This design was run with a modified .lib file in place of the original IHP SG13G2 PDK's. Gate delays, capacitances and power were changed (see the excerpt below), so these are not the results of the original IHP SG13G2. The PDK's .lef, .gds and wire RC files are unchanged.

File: src/rtl/noc_switch_rr_pkg.sv
// Shared constants and types for the round-robin wormhole NoC switch.
// Latency: n/a (declarations only).
// Backpressure: n/a (declarations only).
package noc_switch_pkg;

    // Port numbering used by the 5-port mesh router
    localparam int PORT_L = 0;
    localparam int PORT_N = 1;
    localparam int PORT_E = 2;
    localparam int PORT_S = 3;
    localparam int PORT_W = 4;

    localparam int N_PORTS_DEF = 5;
    localparam int SEL_W       = $clog2(N_PORTS_DEF);

    // Per-output allocation state: free for a new head, or held by a packet
    typedef enum logic {
        SW_IDLE   = 1'b0,
        SW_LOCKED = 1'b1
    } sw_state_t;

    // Round-robin successor of a winning port index
    function automatic int rr_next(input int w, input int n);
        return (w + 1 >= n) ? 0 : w + 1;
    endfunction

endpackage

File: src/rtl/noc_switch_rr_if.sv
// Flit bus between the input buffers, the switch and the output controllers.
// Latency: n/a (wires only).
// Backpressure: out_full per output from the controllers, in_grant per input back upstream.
interface noc_switch_rr_if #(
    parameter int N_PORTS    = 5,
    parameter int DATA_WIDTH = 8,
    parameter int SEL_W      = $clog2(N_PORTS)
);
    logic [N_PORTS*DATA_WIDTH-1:0] in_data;
    logic [N_PORTS-1:0]            in_valid;
    logic [N_PORTS*SEL_W-1:0]      in_dest;
    logic [N_PORTS-1:0]            in_tail;
    logic [N_PORTS-1:0]            in_grant;
    logic [N_PORTS*DATA_WIDTH-1:0] out_data;
    logic [N_PORTS-1:0]            out_valid;
    logic [N_PORTS-1:0]            out_full;

    // Upstream buffers and downstream controllers drive the switch
    modport master (
        output in_data, in_valid, in_dest, in_tail, out_full,
        input  in_grant, out_data, out_valid
    );

    // The switch itself
    modport slave (
        input  in_data, in_valid, in_dest, in_tail, out_full,
        output in_grant, out_data, out_valid
    );
endinterface

File: src/rtl/noc_switch_rr_rr_arbiter.sv
// Round-robin arbiter: first requester at or after ptr, wrapping.
// Latency: purely combinational.
// Backpressure: none; the caller qualifies the grant with output readiness.
module rr_arbiter #(
    parameter int N     = 5,
    parameter int SEL_W = $clog2(N)
) (
    input  logic [N-1:0]     req,
    input  logic [SEL_W-1:0] ptr,
    output logic [N-1:0]     gnt,
    output logic [SEL_W-1:0] winner,
    output logic             any
);

    // Scan from the pointer position and keep the first request seen
    always_comb begin
        int idx;
        gnt    = '0;
        winner = '0;
        any    = 1'b0;
        idx    = 0;
        for (int k = 0; k < N; k++) begin
            idx = int'(ptr) + k;
            if (idx >= N) begin
                idx = idx - N;
            end
            if (!any && req[idx]) begin
                any      = 1'b1;
                gnt[idx] = 1'b1;
                winner   = SEL_W'(idx);
            end
        end
    end

endmodule

File: src/rtl/noc_switch_rr.sv
// N x N wormhole crossbar with a round-robin allocator per output; SWITCH_OUT_REG_EN registers outputs.
// Latency: grant and flit in the same cycle; with SWITCH_OUT_REG_EN the flit appears one cycle later.
// Backpressure: out_full[o] blocks transfers to o and suppresses the requester's in_grant.
module noc_switch_rr #(
    parameter int N_PORTS    = 5,
    parameter int DATA_WIDTH = 8,
    parameter int SEL_W      = $clog2(N_PORTS)
) (
    input  logic           clk,
    input  logic           rst,
    noc_switch_rr_if.slave sw
);
    import noc_switch_pkg::*;

    logic [N_PORTS*DATA_WIDTH-1:0] in_data;
    logic [N_PORTS-1:0]            in_valid;
    logic [N_PORTS*SEL_W-1:0]      in_dest;
    logic [N_PORTS-1:0]            in_tail;
    logic [N_PORTS-1:0]            out_full;

    assign in_data  = sw.in_data;
    assign in_valid = sw.in_valid;
    assign in_dest  = sw.in_dest;
    assign in_tail  = sw.in_tail;
    assign out_full = sw.out_full;

    sw_state_t        state [N_PORTS];
    logic [SEL_W-1:0] owner [N_PORTS];
    logic [SEL_W-1:0] ptr   [N_PORTS];

    logic [N_PORTS-1:0] locked_in;
    logic [N_PORTS-1:0] req      [N_PORTS];
    logic [N_PORTS-1:0] arb_gnt  [N_PORTS];
    logic [SEL_W-1:0]   arb_win  [N_PORTS];
    logic [N_PORTS-1:0] arb_any;
    logic [N_PORTS-1:0] xfer;
    logic [SEL_W-1:0]   sel      [N_PORTS];
    logic [N_PORTS-1:0] gnt_mask [N_PORTS];
    logic [N_PORTS-1:0] grant_c;
    logic [N_PORTS-1:0] sel_tail;

    logic [N_PORTS*DATA_WIDTH-1:0] out_data_c;
    logic [N_PORTS-1:0]            out_valid_c;

    // Inputs currently mid-packet on some output may not compete for another
    always_comb begin
        locked_in = '0;
        for (int o = 0; o < N_PORTS; o++) begin
            if (state[o] == SW_LOCKED) begin
                locked_in[owner[o]] = 1'b1;
            end
        end
    end

    // Head-flit requests per output; out-of-range destinations match nothing
    always_comb begin
        for (int o = 0; o < N_PORTS; o++) begin
            for (int i = 0; i < N_PORTS; i++) begin
                req[o][i] = in_valid[i] && !locked_in[i] &&
                            (in_dest[i*SEL_W +: SEL_W] == SEL_W'(o));
            end
        end
    end

    for (genvar g = 0; g < N_PORTS; g++) begin : g_arb
        rr_arbiter #(
            .N     (N_PORTS),
            .SEL_W (SEL_W)
        ) u_arb (
            .req    (req[g]),
            .ptr    (ptr[g]),
            .gnt    (arb_gnt[g]),
            .winner (arb_win[g]),
            .any    (arb_any[g])
        );
    end

    // Decide per output whether a flit moves and from which input; reset silences everything
    always_comb begin
        grant_c  = '0;
        sel_tail = '0;
        for (int o = 0; o < N_PORTS; o++) begin
            xfer[o]     = 1'b0;
            sel[o]      = arb_win[o];
            gnt_mask[o] = '0;
            if (!rst) begin
                if (state[o] == SW_LOCKED) begin
                    sel[o]  = owner[o];
                    xfer[o] = in_valid[owner[o]] && !out_full[o];
                    if (xfer[o]) begin
                        gnt_mask[o][owner[o]] = 1'b1;
                    end
                end else begin
                    xfer[o] = arb_any[o] && !out_full[o];
                    if (xfer[o]) begin
                        gnt_mask[o] = arb_gnt[o];
                    end
                end
            end
            sel_tail[o] = in_tail[sel[o]];
            grant_c     = grant_c | gnt_mask[o];
        end
    end

    assign sw.in_grant = grant_c;

    // Lock on a non-tail head, release on the tail, advance the pointer only on new heads
    always_ff @(posedge clk) begin
        if (rst) begin
            for (int o = 0; o < N_PORTS; o++) begin
                state[o] <= SW_IDLE;
                owner[o] <= '0;
                ptr[o]   <= '0;
            end
        end else begin
            for (int o = 0; o < N_PORTS; o++) begin
                if (xfer[o]) begin
                    if (state[o] == SW_IDLE) begin
                        ptr[o] <= SEL_W'(rr_next(int'(arb_win[o]), N_PORTS));
                        if (!sel_tail[o]) begin
                            state[o] <= SW_LOCKED;
                            owner[o] <= arb_win[o];
                        end
                    end else if (sel_tail[o]) begin
                        state[o] <= SW_IDLE;
                    end
                end
            end
        end
    end

    // Crossbar: each output muxes its selected input, zero when nothing moves
    always_comb begin
        out_data_c  = '0;
        out_valid_c = '0;
        for (int o = 0; o < N_PORTS; o++) begin
            out_valid_c[o] = xfer[o];
            if (xfer[o]) begin
                out_data_c[o*DATA_WIDTH +: DATA_WIDTH] =
                    in_data[int'(sel[o])*DATA_WIDTH +: DATA_WIDTH];
            end
        end
    end

`ifdef SWITCH_OUT_REG_EN
    logic [N_PORTS*DATA_WIDTH-1:0] out_data_q;
    logic [N_PORTS-1:0]            out_valid_q;

    // Output stage: one-cycle pipeline of the crossbar result
    always_ff @(posedge clk) begin
        if (rst) begin
            out_data_q  <= '0;
            out_valid_q <= '0;
        end else begin
            out_data_q  <= out_data_c;
            out_valid_q <= out_valid_c;
        end
    end

    assign sw.out_data  = out_data_q;
    assign sw.out_valid = out_valid_q;
`else
    assign sw.out_data  = out_data_c;
    assign sw.out_valid = out_valid_c;
`endif

endmodule

File: src/flat_wrapper.sv
// flat-port wrapper written by rule: the top's interface ports become plain ports
module noc_switch_rr_flat import noc_switch_pkg::*;
#(
    parameter int N_PORTS    = 5,
    parameter int DATA_WIDTH = 8,
    parameter int SEL_W      = $clog2(N_PORTS)
)
  (clk, rst, sw_in_data, sw_in_valid, sw_in_dest, sw_in_tail, sw_out_full, sw_in_grant, sw_out_data, sw_out_valid);
  noc_switch_rr_if #(.N_PORTS(N_PORTS), .DATA_WIDTH(DATA_WIDTH), .SEL_W(SEL_W)) sw_i ();
  input  logic clk;
  input  logic rst;
  input wire logic [$bits(sw_i.in_data)-1:0] sw_in_data;
  input wire logic [$bits(sw_i.in_valid)-1:0] sw_in_valid;
  input wire logic [$bits(sw_i.in_dest)-1:0] sw_in_dest;
  input wire logic [$bits(sw_i.in_tail)-1:0] sw_in_tail;
  input wire logic [$bits(sw_i.out_full)-1:0] sw_out_full;
  output wire logic [$bits(sw_i.in_grant)-1:0] sw_in_grant;
  output wire logic [$bits(sw_i.out_data)-1:0] sw_out_data;
  output wire logic [$bits(sw_i.out_valid)-1:0] sw_out_valid;
  assign sw_i.in_data = sw_in_data;
  assign sw_i.in_valid = sw_in_valid;
  assign sw_i.in_dest = sw_in_dest;
  assign sw_i.in_tail = sw_in_tail;
  assign sw_i.out_full = sw_out_full;
  assign sw_in_grant = sw_i.in_grant;
  assign sw_out_data = sw_i.out_data;
  assign sw_out_valid = sw_i.out_valid;
  noc_switch_rr #(.N_PORTS(N_PORTS), .DATA_WIDTH(DATA_WIDTH), .SEL_W(SEL_W)) u_core (.clk(clk), .rst(rst), .sw(sw_i));
endmodule
File: config.mk
export PLATFORM = ihp-sg13g2
export DESIGN_NAME = noc_switch_rr_flat
export DESIGN_NICKNAME = d
export VERILOG_FILES = /design/src/rtl/noc_switch_rr_pkg.sv /design/src/rtl/noc_switch_rr_if.sv /design/src/rtl/noc_switch_rr_rr_arbiter.sv /design/src/rtl/noc_switch_rr.sv /design/src/flat_wrapper.sv
export SDC_FILE = /design/constraint.sdc
export NUM_CORES = 1
export LEC_CHECK = 0
export BUFFER_PORTS_ARGS = -buffer_cell sg13g2_buf_4
export CELL_PAD_IN_SITES_DETAIL_PLACEMENT = 0
export CELL_PAD_IN_SITES_GLOBAL_PLACEMENT = 1
export CORE_ASPECT_RATIO = 0.9
export CORE_MARGIN = 25
export CORE_UTILIZATION = 39
export DETAILED_ROUTE_END_ITERATION = 12
export LIB_FILES = /design/modified/sg13g2_stdcell_typ_1p20V_25C.lib
export PLACE_DENSITY_LB_ADDON = 0.1
export SYNTH_ARGS = -nofsm -noshare
export SYNTH_HDL_FRONTEND = slang
export SYNTH_SLANG_ARGS = --single-unit
File: constraint.sdc
create_clock -name clk -period 6.7 [get_ports clk]
set_input_delay 1.34 -clock clk [delete_from_list [all_inputs] [get_ports clk]]
set_output_delay 1.34 -clock clk [all_outputs]
set_load 0.02 [all_outputs]
File: ihp-sg13g2_excerpts/config.mk
# Some lines of ihp-sg13g2/config.mk
# The design's config.mk overrides what is set with ?=.
export DONT_USE_CELLS += \
sg13g2_lgcp_1 \
sg13g2_sighold \
sg13g2_slgcp_1 \
sg13g2_dfrbp_2
export MIN_ROUTING_LAYER    ?= Metal2
export MAX_ROUTING_LAYER    ?= Metal5
File: ihp-sg13g2_excerpts/tech.lef
# Some lines of ihp-sg13g2/lef/sg13g2_tech.lef
LAYER Metal2
  TYPE ROUTING ;
  DIRECTION VERTICAL ;
  PITCH 0.48 ;
  WIDTH 0.20 ;
END Metal2
LAYER Metal3
  TYPE ROUTING ;
  DIRECTION HORIZONTAL ;
  PITCH 0.42 ;
  WIDTH 0.20 ;
END Metal3
LAYER Metal4
  TYPE ROUTING ;
  DIRECTION VERTICAL ;
  PITCH 0.48 ;
  WIDTH 0.20 ;
END Metal4
LAYER Metal5
  TYPE ROUTING ;
  DIRECTION HORIZONTAL ;
  PITCH 0.42 ;
  WIDTH 0.20 ;
END Metal5
# Some lines of ihp-sg13g2/lef/sg13g2_stdcell.lef
SITE CoreSite
  CLASS CORE ;
  SIZE 0.48 BY 3.78 ;
END CoreSite
File: ihp-sg13g2_excerpts/setRC.tcl
# Some lines of ihp-sg13g2/setRC.tcl
# Resistance in kohm and capacitance in pF, per um of wire. Final timing uses extracted values instead.
set_layer_rc -layer Metal2 -resistance 2.53519E-03 -capacitance 1.69121E-04
set_layer_rc -layer Metal3 -resistance 1.54329E-03 -capacitance 1.82832E-04
set_layer_rc -layer Metal4 -resistance 6.31424E-04 -capacitance 1.66454E-04
set_layer_rc -layer Metal5 -resistance 6.84051E-04 -capacitance 8.57431E-05
set_wire_rc -signal -resistance 2.07259E-03 -capacitance 1.73072E-04
set_wire_rc -clock -resistance 2.48603E-03 -capacitance 1.44812E-04
File: ihp-sg13g2_excerpts/modified/cells.lib
/* modified .lib: these are not the original PDK's values */
/* Excerpt of the modified library that the flow read. It holds, for a selection of cell families,
   the type with the most total area after synthesis of run 1. It also covers part of the worst
   setup path after layout of run 1. Delay tables are given for some arcs of that path, cut to the
   rows and columns near its slews and loads. Of an arc's conditions, only those that set its delay
   on the path are kept. The other tables are samples, cut to their first index points. Everything
   else is left out. */
/* /design/modified/sg13g2_stdcell_typ_1p20V_25C.lib (modified) */
library (sg13g2_stdcell_typ_1p20V_25C) {
  delay_model : table_lookup;
  capacitive_load_unit (1,pf);
  leakage_power_unit : "1pW";
  time_unit : "1ns";
  voltage_unit : "1V";
  nom_voltage : 1.2;
  power_lut_template (POWER_7x7ds1) {
    variable_1 : input_transition_time;
    variable_2 : total_output_net_capacitance;
  }
  lu_table_template (TIMING_DELAY_7x7ds1) {
    variable_1 : input_net_transition;
    variable_2 : total_output_net_capacitance;
  }
  power_lut_template (passive_POWER_7x1ds1) {
    variable_1 : input_transition_time;
  }
  cell (sg13g2_a221oi_1) {
    area : 14.5152;
    pin (Y) {
      direction : "output";
      function : "!((A1*A2)+(B1*B2)+C1)";
      timing () {
        related_pin : "B1";
        timing_sense : negative_unate;
        timing_type : combinational;
        when : "(A1 * !A2 * B2 * !C1)";
        cell_rise (TIMING_DELAY_7x7ds1) {
          index_1 ("0.0186, 0.0966");
          index_2 ("0.001, 0.0234");
          values ( \
            "0.181328, 0.562841", \
            "0.231999, 0.619305" \
          );
        }
      }
    }
    pin (A1) {
      direction : "input";
      capacitance : 0.00222491;
      rise_capacitance : 0.00220594;
      fall_capacitance : 0.00224389;
    }
    pin (A2) {
      direction : "input";
      capacitance : 0.00225185;
      rise_capacitance : 0.00228807;
      fall_capacitance : 0.00221564;
    }
    pin (B1) {
      direction : "input";
      capacitance : 0.0021934;
      rise_capacitance : 0.00218716;
      fall_capacitance : 0.00219964;
    }
    pin (B2) {
      direction : "input";
      capacitance : 0.00226544;
      rise_capacitance : 0.00231394;
      fall_capacitance : 0.00221696;
    }
    pin (C1) {
      direction : "input";
      capacitance : 0.00214193;
      rise_capacitance : 0.00220003;
      fall_capacitance : 0.00208382;
    }
  }
  cell (sg13g2_a22oi_1) {
    area : 10.8486;
    cell_leakage_power : 108.315;
    pin (Y) {
      direction : "output";
      function : "!((A1*A2)+(B1*B2))";
    }
    pin (A1) {
      direction : "input";
      capacitance : 0.00232771;
      rise_capacitance : 0.00231043;
      fall_capacitance : 0.00234499;
    }
    pin (A2) {
      direction : "input";
      capacitance : 0.00232177;
      rise_capacitance : 0.0023603;
      fall_capacitance : 0.00228325;
    }
    pin (B1) {
      direction : "input";
      capacitance : 0.0022784;
      rise_capacitance : 0.00238129;
      fall_capacitance : 0.00217553;
    }
    pin (B2) {
      direction : "input";
      capacitance : 0.00226154;
      rise_capacitance : 0.00230909;
      fall_capacitance : 0.002214;
    }
  }
  cell (sg13g2_and2_1) {
    area : 9.072;
    cell_leakage_power : 125.225;
    pin (X) {
      direction : "output";
      function : "(A*B)";
      timing () {
        related_pin : "A";
        timing_sense : positive_unate;
        timing_type : combinational;
        cell_fall (TIMING_DELAY_7x7ds1) {
          index_1 ("0.0186, 0.0966, 0.174");
          index_2 ("0.001, 0.0234");
          values ( \
            "0.086826, 0.172939", \
            "0.138504, 0.226763", \
            "0.170714, 0.261441" \
          );
        }
      }
    }
    pin (A) {
      direction : "input";
      capacitance : 0.00239001;
      rise_capacitance : 0.00239171;
      fall_capacitance : 0.0023883;
    }
    pin (B) {
      direction : "input";
      capacitance : 0.00238395;
      rise_capacitance : 0.00243413;
      fall_capacitance : 0.00233378;
    }
  }
  cell (sg13g2_buf_1) {
    area : 7.2576;
    cell_leakage_power : 80.5314;
    pin (X) {
      direction : "output";
      function : "A";
      internal_power () {
        related_pin : "A";
        rise_power (POWER_7x7ds1) {
          index_1 ("0.0186, 0.0966, 0.174");
          index_2 ("0.001, 0.0234");
          values ( \
            "0.00520012, 0.00557322", \
            "0.00495318, 0.00525899", \
            "0.00498775, 0.00521209" \
          );
        }
      }
    }
    pin (A) {
      direction : "input";
      capacitance : 0.00230866;
      rise_capacitance : 0.00233858;
      fall_capacitance : 0.00227873;
    }
  }
  cell (sg13g2_buf_2) {
    area : 9.072;
    pin (X) {
      direction : "output";
      function : "A";
      timing () {
        related_pin : "A";
        timing_sense : positive_unate;
        timing_type : combinational;
        cell_rise (TIMING_DELAY_7x7ds1) {
          index_1 ("0.174, 0.3294");
          index_2 ("0.001, 0.0468");
          values ( \
            "0.182486, 0.295165", \
            "0.236828, 0.356061" \
          );
        }
      }
    }
    pin (A) {
      direction : "input";
      capacitance : 0.00267165;
      rise_capacitance : 0.00271626;
      fall_capacitance : 0.00262703;
    }
  }
  cell (sg13g2_dfrbpq_1) {
    area : 48.9888;
    cell_leakage_power : 290.994;
    pin (Q) {
      direction : "output";
      function : "IQ";
      timing () {
        related_pin : "CLK";
        timing_sense : non_unate;
        timing_type : rising_edge;
        cell_rise (TIMING_DELAY_7x7ds1) {
          index_1 ("0.0186, 0.0966, 0.174");
          index_2 ("0.001, 0.0234, 0.039");
          values ( \
            "0.281362, 0.398801, 0.47677", \
            "0.348989, 0.467464, 0.545641", \
            "0.395194, 0.51345, 0.591608" \
          );
        }
      }
    }
    pin (CLK) {
      direction : "input";
      capacitance : 0.00191108;
      rise_capacitance : 0.00204885;
      fall_capacitance : 0.00175034;
      internal_power () {
        rise_power (passive_POWER_7x1ds1) {
          index_1 ("0.0186, 0.0966");
          values ( \
            "0.0111573, 0.0107671" \
          );
        }
      }
    }
    pin (D) {
      direction : "input";
      capacitance : 0.000979538;
      rise_capacitance : 0.000972576;
      fall_capacitance : 0.000986507;
    }
    pin (RESET_B) {
      direction : "input";
      capacitance : 0.0035098;
      rise_capacitance : 0.00351665;
      fall_capacitance : 0.00350408;
    }
    ff (IQ,IQN) {
      clear : "RESET_B'";
      clocked_on : "CLK";
      next_state : "D";
    }
  }
  cell (sg13g2_inv_1) {
    area : 5.4432;
    cell_leakage_power : 47.8824;
    pin (Y) {
      direction : "output";
      function : "!(A)";
      timing () {
        related_pin : "A";
        timing_sense : negative_unate;
        timing_type : combinational;
        cell_rise (TIMING_DELAY_7x7ds1) {
          index_1 ("0.0186, 0.0966, 0.174");
          index_2 ("0.001, 0.0234, 0.039");
          values ( \
            "0.0302301, 0.124798, 0.188361", \
            "0.0585551, 0.187247, 0.253343", \
            "0.0727052, 0.236714, 0.310518" \
          );
        }
      }
    }
    pin (A) {
      direction : "input";
      capacitance : 0.00229396;
      rise_capacitance : 0.00233536;
      fall_capacitance : 0.00225257;
    }
  }
  cell (sg13g2_mux2_1) {
    area : 18.144;
    pin (X) {
      direction : "output";
      function : "(!S*A0)+(S*A1)";
      timing () {
        related_pin : "A1";
        timing_sense : positive_unate;
        timing_type : combinational;
        cell_fall (TIMING_DELAY_7x7ds1) {
          index_1 ("0.174, 0.3294, 0.6408");
          index_2 ("0.001, 0.0234");
          values ( \
            "0.212252, 0.320515", \
            "0.262078, 0.377794", \
            "0.332268, 0.462474" \
          );
        }
      }
    }
    pin (A0) {
      direction : "input";
      capacitance : 0.00222444;
      rise_capacitance : 0.00225841;
      fall_capacitance : 0.00219046;
    }
    pin (A1) {
      direction : "input";
      capacitance : 0.00230769;
      rise_capacitance : 0.00234152;
      fall_capacitance : 0.00227386;
    }
    pin (S) {
      direction : "input";
      capacitance : 0.00404025;
      rise_capacitance : 0.00407727;
      fall_capacitance : 0.00400322;
    }
  }
  cell (sg13g2_mux4_1) {
    area : 38.1024;
    cell_leakage_power : 316.183;
    pin (X) {
      direction : "output";
      function : "(A0*(!S0*!S1))+(A1*(S0*!S1))+(A2*(!S0*S1))+(A3*(S0*S1))";
      internal_power () {
        related_pin : "S1";
        rise_power (POWER_7x7ds1) {
          index_1 ("0.0186, 0.0966");
          index_2 ("0.001, 0.0234, 0.039");
          values ( \
            "0.00617227, 0.00642061, 0.00645854", \
            "0.00641579, 0.00671658, 0.00673634" \
          );
        }
      }
    }
    pin (A0) {
      direction : "input";
      capacitance : 0.00222592;
      rise_capacitance : 0.0022607;
      fall_capacitance : 0.00219114;
    }
    pin (A1) {
      direction : "input";
      capacitance : 0.00220779;
      rise_capacitance : 0.00224044;
      fall_capacitance : 0.00217515;
    }
    pin (A2) {
      direction : "input";
      capacitance : 0.00222484;
      rise_capacitance : 0.00225824;
      fall_capacitance : 0.00219144;
    }
    pin (A3) {
      direction : "input";
      capacitance : 0.00227425;
      rise_capacitance : 0.00230671;
      fall_capacitance : 0.00224178;
    }
    pin (S0) {
      direction : "input";
      capacitance : 0.00659902;
      rise_capacitance : 0.00786453;
      fall_capacitance : 0.00533352;
    }
    pin (S1) {
      direction : "input";
      capacitance : 0.00401444;
      rise_capacitance : 0.00405864;
      fall_capacitance : 0.00397024;
    }
  }
  cell (sg13g2_nand2_1) {
    area : 7.2576;
    cell_leakage_power : 86.9328;
    pin (Y) {
      direction : "output";
      function : "!(A*B)";
    }
    pin (A) {
      direction : "input";
      capacitance : 0.00285707;
      rise_capacitance : 0.00289836;
      fall_capacitance : 0.00281578;
    }
    pin (B) {
      direction : "input";
      capacitance : 0.00294834;
      rise_capacitance : 0.00306507;
      fall_capacitance : 0.0028316;
    }
  }
  cell (sg13g2_nand3_1) {
    area : 9.072;
    pin (Y) {
      direction : "output";
      function : "!(A*B*C)";
      timing () {
        related_pin : "A";
        timing_sense : negative_unate;
        timing_type : combinational;
        cell_fall (TIMING_DELAY_7x7ds1) {
          index_1 ("0.174, 0.3294, 0.6408, 1.263");
          index_2 ("0.001, 0.0234");
          values ( \
            "0.107042, 0.315411", \
            "0.135183, 0.389009", \
            "0.17606, 0.502111", \
            "0.234558, 0.664891" \
          );
        }
      }
    }
    pin (A) {
      direction : "input";
      capacitance : 0.00285097;
      rise_capacitance : 0.00288658;
      fall_capacitance : 0.00281536;
    }
    pin (B) {
      direction : "input";
      capacitance : 0.0029794;
      rise_capacitance : 0.00308376;
      fall_capacitance : 0.00287503;
    }
    pin (C) {
      direction : "input";
      capacitance : 0.00294938;
      rise_capacitance : 0.00306925;
      fall_capacitance : 0.00282951;
    }
  }
  cell (sg13g2_nor2_1) {
    area : 7.2576;
    cell_leakage_power : 77.9481;
    pin (Y) {
      direction : "output";
      function : "!(A+B)";
      timing () {
        related_pin : "A";
        timing_sense : negative_unate;
        timing_type : combinational;
        cell_rise (TIMING_DELAY_7x7ds1) {
          index_1 ("0.0186, 0.0966");
          index_2 ("0.001, 0.0234, 0.039");
          values ( \
            "0.049918, 0.205771, 0.312608", \
            "0.0780766, 0.242808, 0.350004" \
          );
        }
      }
    }
    pin (A) {
      direction : "input";
      capacitance : 0.00218929;
      rise_capacitance : 0.00216877;
      fall_capacitance : 0.00220981;
    }
    pin (B) {
      direction : "input";
      capacitance : 0.00210172;
      rise_capacitance : 0.00215479;
      fall_capacitance : 0.00204864;
    }
  }
  cell (sg13g2_o21ai_1) {
    area : 9.072;
    cell_leakage_power : 87.3816;
    pin (Y) {
      direction : "output";
      function : "!((A1+A2)*B1)";
      timing () {
        related_pin : "B1";
        timing_sense : negative_unate;
        timing_type : combinational;
        when : "(!A1 * A2)";
        cell_rise (TIMING_DELAY_7x7ds1) {
          index_1 ("0.0186, 0.0966, 0.174, 0.3294");
          index_2 ("0.001, 0.0234, 0.039");
          values ( \
            "0.0272598, 0.108018, 0.162397", \
            "0.0519917, 0.153146, 0.208708", \
            "0.0650128, 0.190788, 0.250901", \
            "0.0834674, 0.251239, 0.324409" \
          );
        }
      }
    }
    pin (A1) {
      direction : "input";
      capacitance : 0.00256238;
      rise_capacitance : 0.00263278;
      fall_capacitance : 0.00249198;
    }
    pin (A2) {
      direction : "input";
      capacitance : 0.00253886;
      rise_capacitance : 0.00268093;
      fall_capacitance : 0.00239678;
    }
    pin (B1) {
      direction : "input";
      capacitance : 0.00243932;
      rise_capacitance : 0.00250771;
      fall_capacitance : 0.00237093;
    }
  }
  cell (sg13g2_or2_1) {
    area : 9.072;
    cell_leakage_power : 114.895;
    pin (X) {
      direction : "output";
      function : "(A+B)";
    }
    pin (A) {
      direction : "input";
      capacitance : 0.00175281;
      rise_capacitance : 0.0017461;
      fall_capacitance : 0.00175951;
    }
    pin (B) {
      direction : "input";
      capacitance : 0.00163096;
      rise_capacitance : 0.00166776;
      fall_capacitance : 0.00159414;
    }
  }
  cell (sg13g2_or3_1) {
    area : 12.7008;
    pin (X) {
      direction : "output";
      function : "(A+B+C)";
      timing () {
        related_pin : "B";
        timing_sense : positive_unate;
        timing_type : combinational;
        cell_fall (TIMING_DELAY_7x7ds1) {
          index_1 ("0.0186, 0.0966, 0.174");
          index_2 ("0.001, 0.0234");
          values ( \
            "0.240841, 0.381817", \
            "0.293791, 0.435271", \
            "0.333078, 0.477531" \
          );
        }
      }
    }
    pin (A) {
      direction : "input";
      capacitance : 0.0018419;
      rise_capacitance : 0.00184942;
      fall_capacitance : 0.0018344;
    }
    pin (B) {
      direction : "input";
      capacitance : 0.00179462;
      rise_capacitance : 0.00182071;
      fall_capacitance : 0.00176852;
    }
    pin (C) {
      direction : "input";
      capacitance : 0.00170619;
      rise_capacitance : 0.00177457;
      fall_capacitance : 0.00163781;
    }
  }
  cell (sg13g2_tiehi) {
    area : 7.2576;
    cell_leakage_power : 41.8076;
    pin (L_HI) {
      direction : "output";
      function : "1";
    }
  }
  cell (sg13g2_xnor2_1) {
    area : 14.5152;
    cell_leakage_power : 196.715;
    pin (Y) {
      direction : "output";
      function : "!(A^B)";
      timing () {
        related_pin : "A";
        timing_sense : non_unate;
        timing_type : combinational;
        cell_rise (TIMING_DELAY_7x7ds1) {
          index_1 ("0.0186, 0.0966");
          index_2 ("0.001, 0.0234, 0.039");
          values ( \
            "0.0957371, 0.32809, 0.486371", \
            "0.144211, 0.384706, 0.543627" \
          );
        }
      }
    }
    pin (A) {
      direction : "input";
      capacitance : 0.00573423;
      rise_capacitance : 0.00576808;
      fall_capacitance : 0.00570037;
    }
    pin (B) {
      direction : "input";
      capacitance : 0.00519008;
      rise_capacitance : 0.0052118;
      fall_capacitance : 0.00516835;
    }
  }
}
# results with the modified .lib
# == Word level (Yosys, flattened, before mapping) ==
# Memories as Yosys holds them, arrays and structs flattened.
# Cells that the tools add are included.
# word_totals
ram_bits,35
reg_bits,0
mem_count,3
# classes
order_cmp,95
mux,402
bitwise,48
reduce_logical,125
n_eq_ne,20
shifts,5
addsub,50
# mem_list
name,words,word_bits,rd,rd_ports_with_merged_regs,wr,line_no,rtl
u_core.owner,5,3,5,0,5,noc_switch_rr.sv:28,logic [SEL_W-1:0] owner [N_PORTS];
u_core.ptr,5,3,5,0,5,noc_switch_rr.sv:29,logic [SEL_W-1:0] ptr [N_PORTS];
u_core.state,5,1,5,0,5,noc_switch_rr.sv:27,sw_state_t state [N_PORTS];
# op_table
cell,n
"32-bit by 1-bit >= comparator with 1-bit output, second input constant",25
"32-bit by 5-bit less-than comparator with 1-bit output, second input constant",25
32-bit 2-to-1 mux,25
5-bit 2-to-1 mux,50
1-bit 2-to-1 mux,207
40-bit by 7-bit variable part select with 8-bit output,5
3-bit 2-to-1 mux,50
5-bit OR,28
1-bit binary-select mux with 3-bit select,35
"4-bit by 3-bit >= comparator with 1-bit output, second input constant",25
"4-bit by 3-bit subtractor with 5-bit output, second input constant",20
1-bit demux with 3-bit select,30
1-bit logical AND,90
"3-bit by 1-bit adder with 4-bit output, second input constant",10
"3-bit by 2-bit adder with 4-bit output, second input constant",10
"3-bit by 4-bit less-than comparator with 1-bit output, second input constant",10
8-bit 2-to-1 mux,5
"3-bit by 2-bit == test with 1-bit output, second input constant",10
1-bit zero test,30
"3-bit by 3-bit adder with 4-bit output, second input constant",5
1-bit OR,20
"3-bit by 3-bit subtractor with 4-bit output, second input constant",5
"3-bit by 1-bit == test with 1-bit output, second input constant",5
"3-bit == test, second input constant",5
other kinds (3),15

# == Longest topological paths before layout ==
# Gate-level depths: netlist of run 1.
# An unclocked memory read counts as a cell.
# depth
ltp_word,44
ltp_mapped,24
ltp_nobuf,13

# == Cells and area by module ==
# Synthesis of run 1 repeated with hierarchy kept, for this count alone.
# hier_totals
cells_unflattened,1540
hier_area_um2,17061.2
# by_module_without_submodules
mod,area_per_inst_um2,cells_per_inst,n_inst
noc_switch_rr,9578.1,775,1
rr_arbiter,1496.6,153,5

# == Least setup slack after synthesis of run 1 ==
# No wires, ideal clock.
# synth_timing
kind,input to output
startpoint,input port sw_in_dest[6]
endpoint,output port sw_out_data[5]
path_buffers,8
stages,19
required_time_ns,5.360
t_arrival_ns,4.970
setup_slack_ns,0.390
path_cell_list,buf_1 -> or3_1 -> a221oi_1 -> buf_1 -> nand3_1 -> buf_2 -> mux2_1 -> a221oi_1 -> buf_2 -> a221oi_1 -> buf_2 -> a221oi_1 -> a22oi_1 -> buf_2 -> buf_8 -> buf_2 -> mux2_1 -> a22oi_1 -> a21oi_1
# synth_via
elab_chain_cells,22
# synth_rtl
item,line_no,rtl
from (decl),flat_wrapper.sv:14,input wire logic [$bits(sw_i.in_dest)-1:0] sw_in_dest;
3-bit zero test (*),noc_switch_rr.sv:60,(in_dest[i*SEL_W +: SEL_W] == SEL_W'(o));
1-bit logical AND (*),noc_switch_rr.sv:59,req[o][i] = in_valid[i] && !locked_in[i] &&
1-bit binary-select mux with 3-bit select,noc_switch_rr_rr_arbiter.sv:27,if (!any && req[idx]) begin
1-bit 2-to-1 mux (implied by the code) (2 in series),noc_switch_rr_rr_arbiter.sv:27,
1-bit 2-to-1 mux,noc_switch_rr_rr_arbiter.sv:27,
1-bit zero test,noc_switch_rr_rr_arbiter.sv:27,
1-bit logical AND,noc_switch_rr_rr_arbiter.sv:27,
1-bit 2-to-1 mux,noc_switch_rr_rr_arbiter.sv:27,
[... 5 more ...],n/a,
1-bit 2-to-1 mux,noc_switch_rr_rr_arbiter.sv:27,
1-bit zero test,noc_switch_rr_rr_arbiter.sv:27,
1-bit logical AND,noc_switch_rr_rr_arbiter.sv:27,
3-bit 2-to-1 mux / 1-bit 2-to-1 mux (equally long branches),noc_switch_rr_rr_arbiter.sv:27,
3-bit 2-to-1 mux / 1-bit logical AND (equally long branches),"noc_switch_rr.sv:87, noc_switch_rr.sv:94",
3-bit 2-to-1 mux / 1-bit 2-to-1 mux (equally long branches),"noc_switch_rr.sv:86, noc_switch_rr.sv:87",
40-bit by 7-bit variable part select with 8-bit output / 1-bit 2-to-1 mux (equally long branches),"noc_switch_rr.sv:140, noc_switch_rr.sv:86",
8-bit 2-to-1 mux (*),noc_switch_rr.sv:138,if (xfer[o]) begin
to (decl),flat_wrapper.sv:18,output wire logic [$bits(sw_i.out_data)-1:0] sw_out_data;
# Every way passes the cells marked *; elsewhere a longest branch is shown, timed or not. The select of a mux whose other input is x is not followed.

# == Final worst setup path of run 1 ==
# layout_timing
startpoint,input port sw_in_dest[12]
endpoint,output port sw_out_data[7]
# Same word-level chain as after synthesis.

# == The excerpt's cells in the synthesized netlist of run 1 ==
# synth_cells_by_type
cell,n,total_area_um2
dfrbpq_1,35,1714.6
buf_1,195,1415.2
mux4_1,36,1371.7
a22oi_1,110,1193.3
nor2_1,164,1190.2
nand2_1,161,1168.5
o21ai_1,113,1025.1
mux2_1,51,925.3
a221oi_1,61,885.4
buf_2,73,662.3
nand3_1,60,544.3
and2_1,56,508.0
inv_1,84,457.2
or2_1,26,235.9
or3_1,13,165.1
xnor2_1,7,101.6
tiehi,1,7.3
types not in the excerpt (25),494,5760.7
all cells,1740,19331.9

# == Worst setup path after layout of run 1, arc by arc ==
# Loads are pin plus wire capacitance. Wire resistance can move a delay away from a plain table lookup.
# layout_launch
kind,input to output
input_arrival_ns,1.3400
# layout_arcs
cell,arc,edges,input_wire_delay_ns,input_slew_ns,fanout,load_cap_pF,arc_delay_ns,t_out_ns
buf_8,A -> X,fall -> fall,0.0002,0.0003,3,0.0180,0.0934,1.4336
or3_1,B -> X,fall -> fall,0.0004,0.0333,1,0.0123,0.3217,1.7556
a221oi_1,C1 -> Y,fall -> rise,0.0003,0.1151,2,0.0125,0.3480,2.1039
nand3_1,A -> Y,rise -> fall,0.0003,0.4127,2,0.0074,0.2236,2.3278
mux2_1,A1 -> X,fall -> fall,0.0001,0.1748,1,0.0027,0.2207,2.5485
a221oi_1,B2 -> Y,fall -> rise,0.0000,0.0546,2,0.0108,0.3966,2.9451
a221oi_1,A1 -> Y,rise -> fall,0.0002,0.3799,2,0.0073,0.3782,3.3235
buf_1,A -> X,fall -> fall,0.0001,0.2877,2,0.0083,0.2250,3.5486
and2_1,A -> X,fall -> fall,0.0001,0.0657,2,0.0059,0.1373,3.6860
a221oi_1,B1 -> Y,fall -> rise,0.0000,0.0508,1,0.0050,0.2699,3.9560
buf_2,A -> X,rise -> rise,0.0000,0.2484,4,0.0211,0.2592,4.2152
buf_1,A -> X,rise -> rise,0.0002,0.0922,1,0.0041,0.1401,4.3555
nand3b_1,C -> Y,rise -> fall,0.0000,0.0453,1,0.0045,0.1130,4.4686
o21ai_1,B1 -> Y,fall -> rise,0.0000,0.0999,2,0.0135,0.1096,4.5782
buf_8,A -> X,rise -> rise,0.0001,0.1825,8,0.0407,0.2113,4.7896
a22oi_1,B2 -> Y,rise -> fall,0.0009,0.0612,1,0.0029,0.1087,4.8992
a21oi_1,A2 -> Y,fall -> rise,0.0000,0.1121,1,0.0044,0.2048,5.1040
buf_4,A -> X,rise -> rise,0.0000,0.1921,1,0.0293,0.2655,5.3696
# layout_capture
t_arrival_ns,5.3708
required_time_ns,5.3600
setup_slack_ns,-0.0108

# results with the modified .lib
==> results.py, run 1 <==
metrics = {
    "run_status": {
        "status": "finished, violations left",
        "violations": "setup timing",
    },
    "cts": {
        "cts.sinks": 35,
        "cts-root-buf": "buf_8",
        "cts_made_buffers": 9,
        "cts_max_level": 3,
        "cts_buffer_depth": 2,
        "clk_latency_ns": 0.31,
        "clk_pin_slew_ns": 0.04,
        "cts_tree": "done",
    },
    "setup_path": {
        "crit_path_top_delay_cell": "a221oi_1",
        "r2r_slack_ns": 0.55,
        "endpoint_kind": "output port",
        "worstPathCellList": "buf_8 > or3_1 > a221oi_1 > nand3_1 > mux2_1 > a221oi_1 > a221oi_1 > buf_1 > and2_1 > a221oi_1 > buf_2 > buf_1 > nand3b_1 > o21ai_1 > buf_8 > a22oi_1 > a21oi_1 > buf_4",
        "path_buf_inv": 6,
        "cp_max_fo": 8,
        "r2r-start": "u_core.state[2]$_SDFFCE_PN0P_",
        "worst_path_most_repeated_cell": "a221oi_1",
        "reg2reg_to": "u_core.state[0]$_SDFFCE_PN0P_",
        "critPathRequiredTime_ns": 5.36,
        "worstSetupPathType": "in2out",
        "slowest_delay_ns": 0.40,
        "cp_top_family": "compound AO/OA/AOI/OAI gates",
        "rr_worst_depth": 28,
        "arrival_ns": 5.37,
        "cp-start-kind": "primary input",
    },
    "placement": {
        "port-buffer-count": 121,
        "placed_cells": 1866,
        "dpl.hpwl_mm": 53.3,
        "place_congestion": 0.521,
    },
    "layout": {
        "diodes": 0,
        "final_cell_count_no_fill": 1968,
        "mostFrequentLayoutCells": "317 x buf_1, 159 x nand2_1, 158 x nor2_1, 117 x buf_4, 113 x o21ai_1",
        "nets": 2037,
        "syn2layout_area_growth_pct": 15.0,
        "final_common_cell": "buf_1",
        "drive_above_1_share": 0.151,
    },
    "sta": {
        "setup_violations": 3,
        "layout_setup_ws_ns": -0.0108,
        "fmax_mhz": 149,
        "maxSlewViolCount": 0,
        "fin_setup_tns_ns": -0.0192,
        "fin_worst_skew_ns": 0.0113,
        "rsz0062_at_grt": "yes",
        "fanout_violations": 0,
        "finalHoldViolations": 0,
        "timing.hold.ws_ns": 0.555,
        "period_share": 1.00,
        "finalCriticalPeriod_ns": 6.71,
        "max_slew_margin": 0.801,
        "tightest_slew_ns": 0.500,
    },
    "die": {
        "design.core.area_mm2": 0.0487,
        "core.rowCount": 55,
        "dieArea_mm2": 0.0744,
        "start_util": 0.397,
        "io_pins": 122,
        "nWellTaps": 0,
        "die_w_um": 285,
        "die_height_um": 261,
    },
    "power": {
        "p_leak_nw": 1280,
        "finalPower_mw": 3.08,
        "power_density_mw_per_mm2": 138,
        "max-vdd-ir-drop_mv": 3.45,
    },
    "synth": {
        "syn_avg_cell_area_um2": 11.1,
        "synth_seq_cells": 35,
        "synth_ff_type": "dfrbpq_1",
        "synth_cells": 1740,
        "yosysTopAreaCellShare": 0.0887,
        "yosys.area.top_type": "dfrbpq_1",
        "synth.distinct_cells": 42,
        "seq_area_frac_synth": 0.0887,
        "synth_area_leaders": "dfrbpq_1 8.9%, buf_1 7.3%, mux4_1 7.1%",
        "yosysWarnings": 1,
        "syn-cell-area_mm2": 0.0193,
    },
    "detailed_routing": {
        "first_pass_iters": 5,
        "routed_wl_mm": 64.2,
        "avgRoutedWirePerCell_um": 32.6,
        "drcViolationCount": 0,
        "dr_total_vias": 13592,
        "drtIter0Drc": 1275,
        "vias_per_cell": 6.91,
        "ant_nets": 0,
    },
    "grt": {
        "gr-total-overflow": 0,
        "grt_pass1_vias": 13124,
        "grt_max_degree": 9,
        "antenna_found_initial": 0,
        "grt_pass1_wl_mm": 93.9,
        "track_usage": 0.109,
    },
    "min_path": {
        "hold_start": "u_core.ptr[0][11]$_SDFFCE_PP0P_",
        "min_path_type": "reg2reg",
        "hold_path_end": "u_core.ptr[0][11]$_SDFFCE_PP0P_",
        "hold_depth": 2,
    },
    "run": {
        "drv_cap": 0,
    },
}
==> synth_stat cells (5+ instances only) <==
cell type / count
o21ai_1: 113
buf_4: 41
nor2_1: 164
nor2b_1: 41
nand3_1: 60
inv_1: 84
nand2b_1: 24
and4_1: 28
nand3b_1: 13
nor3_1: 49
dfrbpq_1: 35
buf_2: 73
buf_1: 195
buf_8: 23
xnor2_1: 7
a21o_1: 38
and2_1: 56
a21oi_1: 118
nand2_1: 161
nand4_1: 43
or3_1: 13
or2_1: 26
a221oi_1: 61
mux4_1: 36
a21oi_2: 6
nor4_1: 18
and3_1: 29
nor2b_2: 5
a22oi_1: 110
mux2_1: 51
==> state kept, by name, summed over array words and instances (netlist names) <==
signal and flops:
u_core.owner 15, u_core.ptr 15, u_core.state 5
==> per-layer routing <==
metal / GRT usage / up-vias / wire, µm
Metal5: 0.000324 / - / 71
Metal3: 0.182 / 623 / 29600
Metal2: 0.258 / 6423 / 30400
Metal4: 0.00378 / 13 / 4150
Metal1: - / 6533 / -
==> metrics by stage <==
step / setup WS (ns) / utilization / instance area [µm²]
floorplan: 0.390 / - / 19600
global placement: -0.191 / 0.426 / 20700
detailed placement: -0.238 / 0.426 / 20700
CTS: 0.00672 / 0.433 / 21100
global route: -0.214 / 0.457 / 22200
finish: -0.0108 / 0.457 / 22200
==> layout make-up <==
type	count	area, µm²
clock buffers	9	212
clock inverters	5	27.2
fillers	3222	26500
inverters	85	479
multi-input cells	1286	14200
flip-flops and latches	35	1710
tie cells	35	254
repair buffers	513	5370
==> worst reg2reg max path: cells and delay by family, from the launching register on <==
kind	cells	stage delay, ns
flip-flops	1	0.34
AO/OA/AOI/OAI	7	1.72
buffers and inverters	15	2.29
AND/OR/NAND/NOR	6	1.48
==> cells by family after synthesis <==
kind of cell | after synthesis | share of synthesized area
AOI/OAI and AO/OA | 446 | 0.245
muxes | 87 | 0.119
buffers and inverters | 418 | 0.193
xor gates and xnor gates | 8 | 0.00601
and+or+nand+nor | 745 | 0.348
DFF | 35 | 0.0887
other | 1 | 0.000375
==> power breakdown <==
group	internal [mW]	total (mW)	switching, mW
clock	0.0904	0.155	0.0638
combinational	1.16	2.53	1.37
sequential	0.355	0.394	0.0389
total	1.61	3.08	1.47
==> timing repair <==
| item | in CTS | in global routing |
|---|---|---|
| pin swaps | 7 | 81 |
| setup buffers | 13 | 76 |
| gates resized for setup | 6 | 100 |
| endpoints found under the hold margin | 0 | 0 |
| endpoints found under the setup margin | 29 | 45 |
| hold buffers | 0 | 0 |
==> worst max path at each step <==
stage	from	to	slack (ns)	cells after the start
2_1_floorplan	sw_in_dest[6]	sw_out_data[5]	0.39	19
5_1_grt	sw_in_dest[14]	sw_out_data[7]	-0.21	18
4_1_cts	sw_in_dest[8]	sw_out_data[21]	0.007	19
6_report	sw_in_dest[12]	sw_out_data[7]	-0.01	18
3_3_place_gp	sw_in_valid[2]	sw_out_data[0]	-0.19	15
3_5_place_dp	sw_in_valid[0]	sw_out_data[14]	-0.24	17
No activity file was read; power rests on OpenSTA's default activity.
==> inputs of run 2 (changes only) <==
- CORE_MARGIN: 25 -> 30
# results with the modified .lib
==> results.py, run 2 (same netlist as run 1, synthesis figures left out) <==
metrics = {
    "sta": {
        "maxSlewViolCount": 0,
        "finalCriticalPeriod_ns": 6.79,
        "finalHoldViolations": 0,
        "period_share": 1.01,
        "fin_worst_skew_ns": 0.00816,
        "setup_violations": 5,
        "layout_setup_ws_ns": -0.0937,
        "fanout_violations": 0,
        "rsz0062_at_grt": "yes",
        "tightest_slew_ns": 0.554,
        "fmax_mhz": 147,
        "max_slew_margin": 0.779,
    },
    "power": {
        "power_density_mw_per_mm2": 138,
        "max-vdd-ir-drop_mv": 4.15,
        "p_leak_nw": 1290,
    },
    "die": {
        "die_height_um": 271,
        "core.rowCount": 55,
        "die_w_um": 295,
        "design.core.area_mm2": 0.0487,
        "io_pins": 122,
        "nWellTaps": 0,
        "dieArea_mm2": 0.0799,
        "start_util": 0.397,
    },
    "layout": {
        "drive_above_1_share": 0.165,
        "syn2layout_area_growth_pct": 14.0,
        "postLayoutCellArea_mm2": 0.0221,
        "nets": 2002,
        "final_common_cell": "buf_1",
        "final_util": 0.453,
        "final_cell_count_no_fill": 1933,
        "reg.largest.list": "u_core.owner x15, u_core.ptr x15, u_core.state x5",
        "mostFrequentLayoutCells": "276 x buf_1, 162 x nor2_1, 152 x nand2_1, 113 x o21ai_1, 110 x a22oi_1",
        "diodes": 0,
    },
    "cts": {
        "cts.sinks": 35,
        "cts_buffer_depth": 2,
        "clk_latency_ns": 0.31,
        "cts-root-buf": "buf_8",
        "cts_made_buffers": 9,
        "cts_tree": "done",
        "clk_pin_slew_ns": 0.04,
        "cts_max_level": 3,
    },
    "grt": {
        "grt_max_degree": 9,
        "gr-total-overflow": 0,
        "grt_pass1_vias": 12967,
        "antenna_found_initial": 0,
        "track_usage": 0.102,
        "grt_pass1_wl_mm": 93.0,
    },
    "detailed_routing": {
        "drcViolationCount": 0,
        "dr_total_vias": 13576,
        "ant_nets": 0,
        "drtIter0Drc": 1065,
        "routed_wl_mm": 64.2,
        "vias_per_cell": 7.02,
        "first_pass_iters": 5,
        "avgRoutedWirePerCell_um": 33.2,
    },
    "placement": {
        "dpl_cell_area_mm2": 0.0205,
        "port-buffer-count": 121,
        "dpl.hpwl_mm": 53.6,
        "placed_cells": 1843,
        "place_congestion": 0.535,
        "pre_cts_ws_ns": -0.112,
    },
    "setup_path": {
        "cp_max_fo": 3,
        "critPathRequiredTime_ns": 5.36,
        "cp-start-kind": "primary input",
        "arrival_ns": 5.45,
        "worstSetupPathType": "in2out",
        "endpoint_kind": "output port",
    },
    "run_status": {
        "violations": "setup timing",
        "status": "finished, violations left",
    },
    "min_path": {
        "min_path_type": "reg2reg",
    },
    "run": {
        "drv_cap": 0,
    },
}
run 2: changes by cell type in the layout (fill, tap and decap cells not counted), moves of 4 or more:
cell and delta:
nor2_2 -4, buf_4 -9, nand2_1 -7, nand2_2 +7, buf_8 +6, buf_2 +10
dfrbpq_1 -6, dfrbpq_2 +6, buf_1 -41, nor2_1 +4
run 2: through the flow:
stage	total power [mW]	TNS, ns	hold WS [ns]
2_1_floorplan	2.05	0	0.589
3_3_place_gp	2.66	-1.26	0.601
3_5_place_dp	2.65	-0.366	0.593
4_1_cts	2.83	0	0.617
5_1_grt	3.26	-5.93	0.675
6_report	3.03	-0.201	0.626
run 2: area by class of cell:
type	count	area, µm²
multi-input combinational	1286	14200
tie	35	254
inverter	85	486
clock inverter	5	27.2
fill	3212	26600
clock buffer	9	212
sequential	35	1730
timing repair buffer	478	5130
run 2: per-layer routing:
| metal | share of wire | global-route usage | wire length [µm] |
|---|---|---|---|
| Metal5 | 0.0041 | 0.000736 | 265 |
| Metal4 | 0.060 | 0.00354 | 3860 |
| Metal3 | 0.46 | 0.172 | 29300 |
| Metal2 | 0.48 | 0.237 | 30700 |
run 2: final timing paths:
path / start / endpoint / slack (ns) / cells past startpoint
setup / recovery: sw_in_dest[12] / sw_in_grant[2] / -0.09 / 15
hold / removal: u_core.ptr[0][7]$_SDFFCE_PP0P_ / u_core.ptr[0][7]$_SDFFCE_PP0P_ / 0.63 / 2
setup reg to reg: u_core.state[3]$_SDFFCE_PN0P_ / u_core.state[2]$_SDFFCE_PN0P_ / 1.09 / 18
hold reg to reg: u_core.ptr[0][7]$_SDFFCE_PP0P_ / u_core.ptr[0][7]$_SDFFCE_PP0P_ / 0.63 / 2
run 2: repair_timing:
item | 4_1_cts | 5_1_grt
resized for setup | 2 | 136
pin swaps | 1 | 80
setup buffers | 5 | 73
endpoints found under the hold margin | 0 | 0
setup endpoints to repair | 20 | 45
hold buffers | 0 | 0
run 2: power breakdown:
group / switching, mW / internal (mW)
sequential: 0.0467 / 0.357
combinational: 1.33 / 1.14
clock: 0.0690 / 0.0905
run 2: worst max-delay path: stages:
cell and delay (ns):
buf_4 0.10, or3_1 0.32, a221oi_1 0.31, nand3_1 0.20, mux2_1 0.21, a221oi_1 0.40, a221oi_1 0.42, a221oi_1 0.54
buf_1 0.25, nand2_2 0.08, and2_1 0.17, a221oi_1 0.37, and3_2 0.38, a21oi_2 0.16, buf_8 0.20
==> inputs of run 3 (changes only) <==
==> constraint.sdc (replaced) <==
create_clock -name clk -period 6.7 [get_ports clk]
set_input_delay 0.67 -clock clk [delete_from_list [all_inputs] [get_ports clk]]
set_output_delay 0.67 -clock clk [all_outputs]
set_load 0.02 [all_outputs]
# results with the modified .lib
==> results.py, run 3 (same netlist as run 1, synthesis figures left out) <==
metrics = {
    "die": {
        "nWellTaps": 0,
        "dieArea_mm2": 0.0799,
        "die_w_um": 295,
        "io_pins": 122,
        "die_height_um": 271,
        "core.rowCount": 55,
        "start_util": 0.397,
        "design.core.area_mm2": 0.0487,
    },
    "detailed_routing": {
        "route.metal4.wl_mm": 2.93,
        "routed_wl_mm": 63.1,
        "drcViolationCount": 0,
        "vias_per_cell": 7.35,
        "dr_total_vias": 12721,
        "dr.max_layer_used": "Metal5",
        "drtIter0Drc": 1161,
        "first_pass_iters": 5,
        "ant_nets": 0,
        "avgRoutedWirePerCell_um": 36.5,
        "wl_metal2_mm": 31.0,
        "metal3WireLength_mm": 28.8,
    },
    "placement": {
        "pre_cts_ws_ns": 0.430,
        "dpl_cell_area_mm2": 0.0191,
        "place_congestion": 0.529,
        "dpl.hpwl_mm": 52.5,
        "port-buffer-count": 121,
        "placed_cells": 1696,
    },
    "cts": {
        "cts.sinks": 35,
        "clk_latency_ns": 0.32,
        "cts_buffer_depth": 2,
        "clk_pin_slew_ns": 0.06,
        "cts_tree": "done",
        "cts_made_buffers": 9,
        "cts_max_level": 3,
        "cts-root-buf": "buf_8",
    },
    "grt": {
        "track_usage": 0.101,
        "gr-total-overflow": 0,
        "antenna_found_initial": 0,
        "grt_pass1_wl_mm": 91.8,
        "grt_pass1_vias": 12256,
        "grt_max_degree": 9,
    },
    "layout": {
        "drive_above_1_share": 0.102,
        "nets": 1799,
        "n_fill_cell": 3326,
        "postLayoutCellArea_mm2": 0.0195,
        "syn2layout_area_growth_pct": 0.976,
        "final_util": 0.401,
        "mostFrequentLayoutCells": "164 x nor2_1, 161 x nand2_1, 135 x buf_1, 125 x buf_4, 117 x a21oi_1",
        "diodes": 0,
        "multi_input_area_mm2": 0.0139,
        "reg.largest.list": "u_core.owner x15, u_core.ptr x15, u_core.state x5",
        "regArea_mm2": 0.00171,
        "final_common_cell": "nor2_1",
        "final_cell_count_no_fill": 1730,
    },
    "power": {
        "pwr-share-seq": 0.148,
        "pwr-share-clk": 0.059,
        "sw_frac_of_total": 0.499,
        "comb_power_share": 0.793,
        "power_density_mw_per_mm2": 139,
        "p_leak_nw": 1370,
        "max-vdd-ir-drop_mv": 2.27,
        "netSwitchingPower_mw": 1.35,
        "p_int_mw": 1.36,
        "finalPower_mw": 2.71,
    },
    "setup_path": {
        "arrival_ns": 5.65,
        "cp_max_fo": 8,
        "endpoint_kind": "output port",
        "worstSetupPathType": "reg2out",
        "critPathRequiredTime_ns": 6.03,
        "cp-start-kind": "flip-flop",
    },
    "sta": {
        "timing.hold.ws_ns": 0.570,
        "rsz0062_at_grt": "yes",
        "setup_violations": 0,
        "finalCriticalPeriod_ns": 6.32,
        "tightest_slew_ns": 0.696,
        "fanout_violations": 0,
        "fin_setup_tns_ns": 0,
        "finalHoldViolations": 0,
        "layout_setup_ws_ns": 0.379,
        "fin_worst_skew_ns": 0.0165,
        "max_slew_margin": 0.722,
        "maxSlewViolCount": 0,
        "period_share": 0.943,
        "fmax_mhz": 158,
    },
    "run_status": {
        "status": "complete, no violations",
    },
    "run": {
        "drv_cap": 0,
    },
    "min_path": {
        "min_path_type": "reg2reg",
    },
}
[run 3: layout make-up]
type / instances / area share
flip-flops and latches: 35 / 0.0878
clock buffers: 9 / 0.0109
inverters: 85 / 0.0238
multi-input cells: 1286 / 0.712
repair buffers: 275 / 0.151
clock inverters: 5 / 0.00139
tie cells: 35 / 0.0130
[run 3: worst paths after layout]
path                                           from                              to  slack [ns]  depth (start not counted)
setup / recovery  u_core.owner[0][13]$_SDFFCE_PN0P_                  sw_out_data[2]        0.38                         16
hold / removal       u_core.ptr[0][1]$_SDFFCE_PP0P_  u_core.ptr[0][1]$_SDFFCE_PP0P_        0.57                          2
setup reg to reg  u_core.owner[0][13]$_SDFFCE_PN0P_   u_core.state[0]$_SDFFCE_PN0P_        0.72                         17
hold reg to reg      u_core.ptr[0][1]$_SDFFCE_PP0P_  u_core.ptr[0][1]$_SDFFCE_PP0P_        0.57                          2
[run 3: repair_timing]
| item | 4_1_cts | 5_1_grt |
|---|---|---|
| resized for setup | 0 | 7 |
| hold buffers | 0 | 0 |
| endpoints found under the setup margin | 0 | 43 |
| setup buffers | 0 | 20 |
[run 3: routing by layer]
metal / global-route usage / vias to the layer above
Metal5: 0.00117 / -
Metal4: 0.00134 / 27
Metal3: 0.168 / 526
Metal2: 0.240 / 6117
Metal1: - / 6051
[run 3: worst max-delay path, cell delays in order, from the launching register on]
cell,delay [ns]
dfrbpq_1,0.44
nor2b_1,0.19
buf_1,0.26
a21oi_2,0.20
buf_1,0.29
nand3_1,0.41
mux2_1,0.29
a221oi_1,0.52
a221oi_1,0.56
a221oi_1,0.54
a22oi_1,0.24
buf_2,0.27
buf_1,0.27
mux2_1,0.25
a22oi_1,0.10
a21oi_1,0.23
buf_4,0.27
[run 3: power by group through the flow]
stage | Combinational (mW) | Sequential, mW | Clock, mW
3_5_place_dp | 2.09 | 0.404 | 0
4_1_cts | 2.10 | 0.400 | 0.161
6_report | 2.15 | 0.400 | 0.161
2_1_floorplan | 1.68 | 0.369 | 0
3_3_place_gp | 2.09 | 0.403 | 0
5_1_grt | 2.34 | 0.407 | 0.171
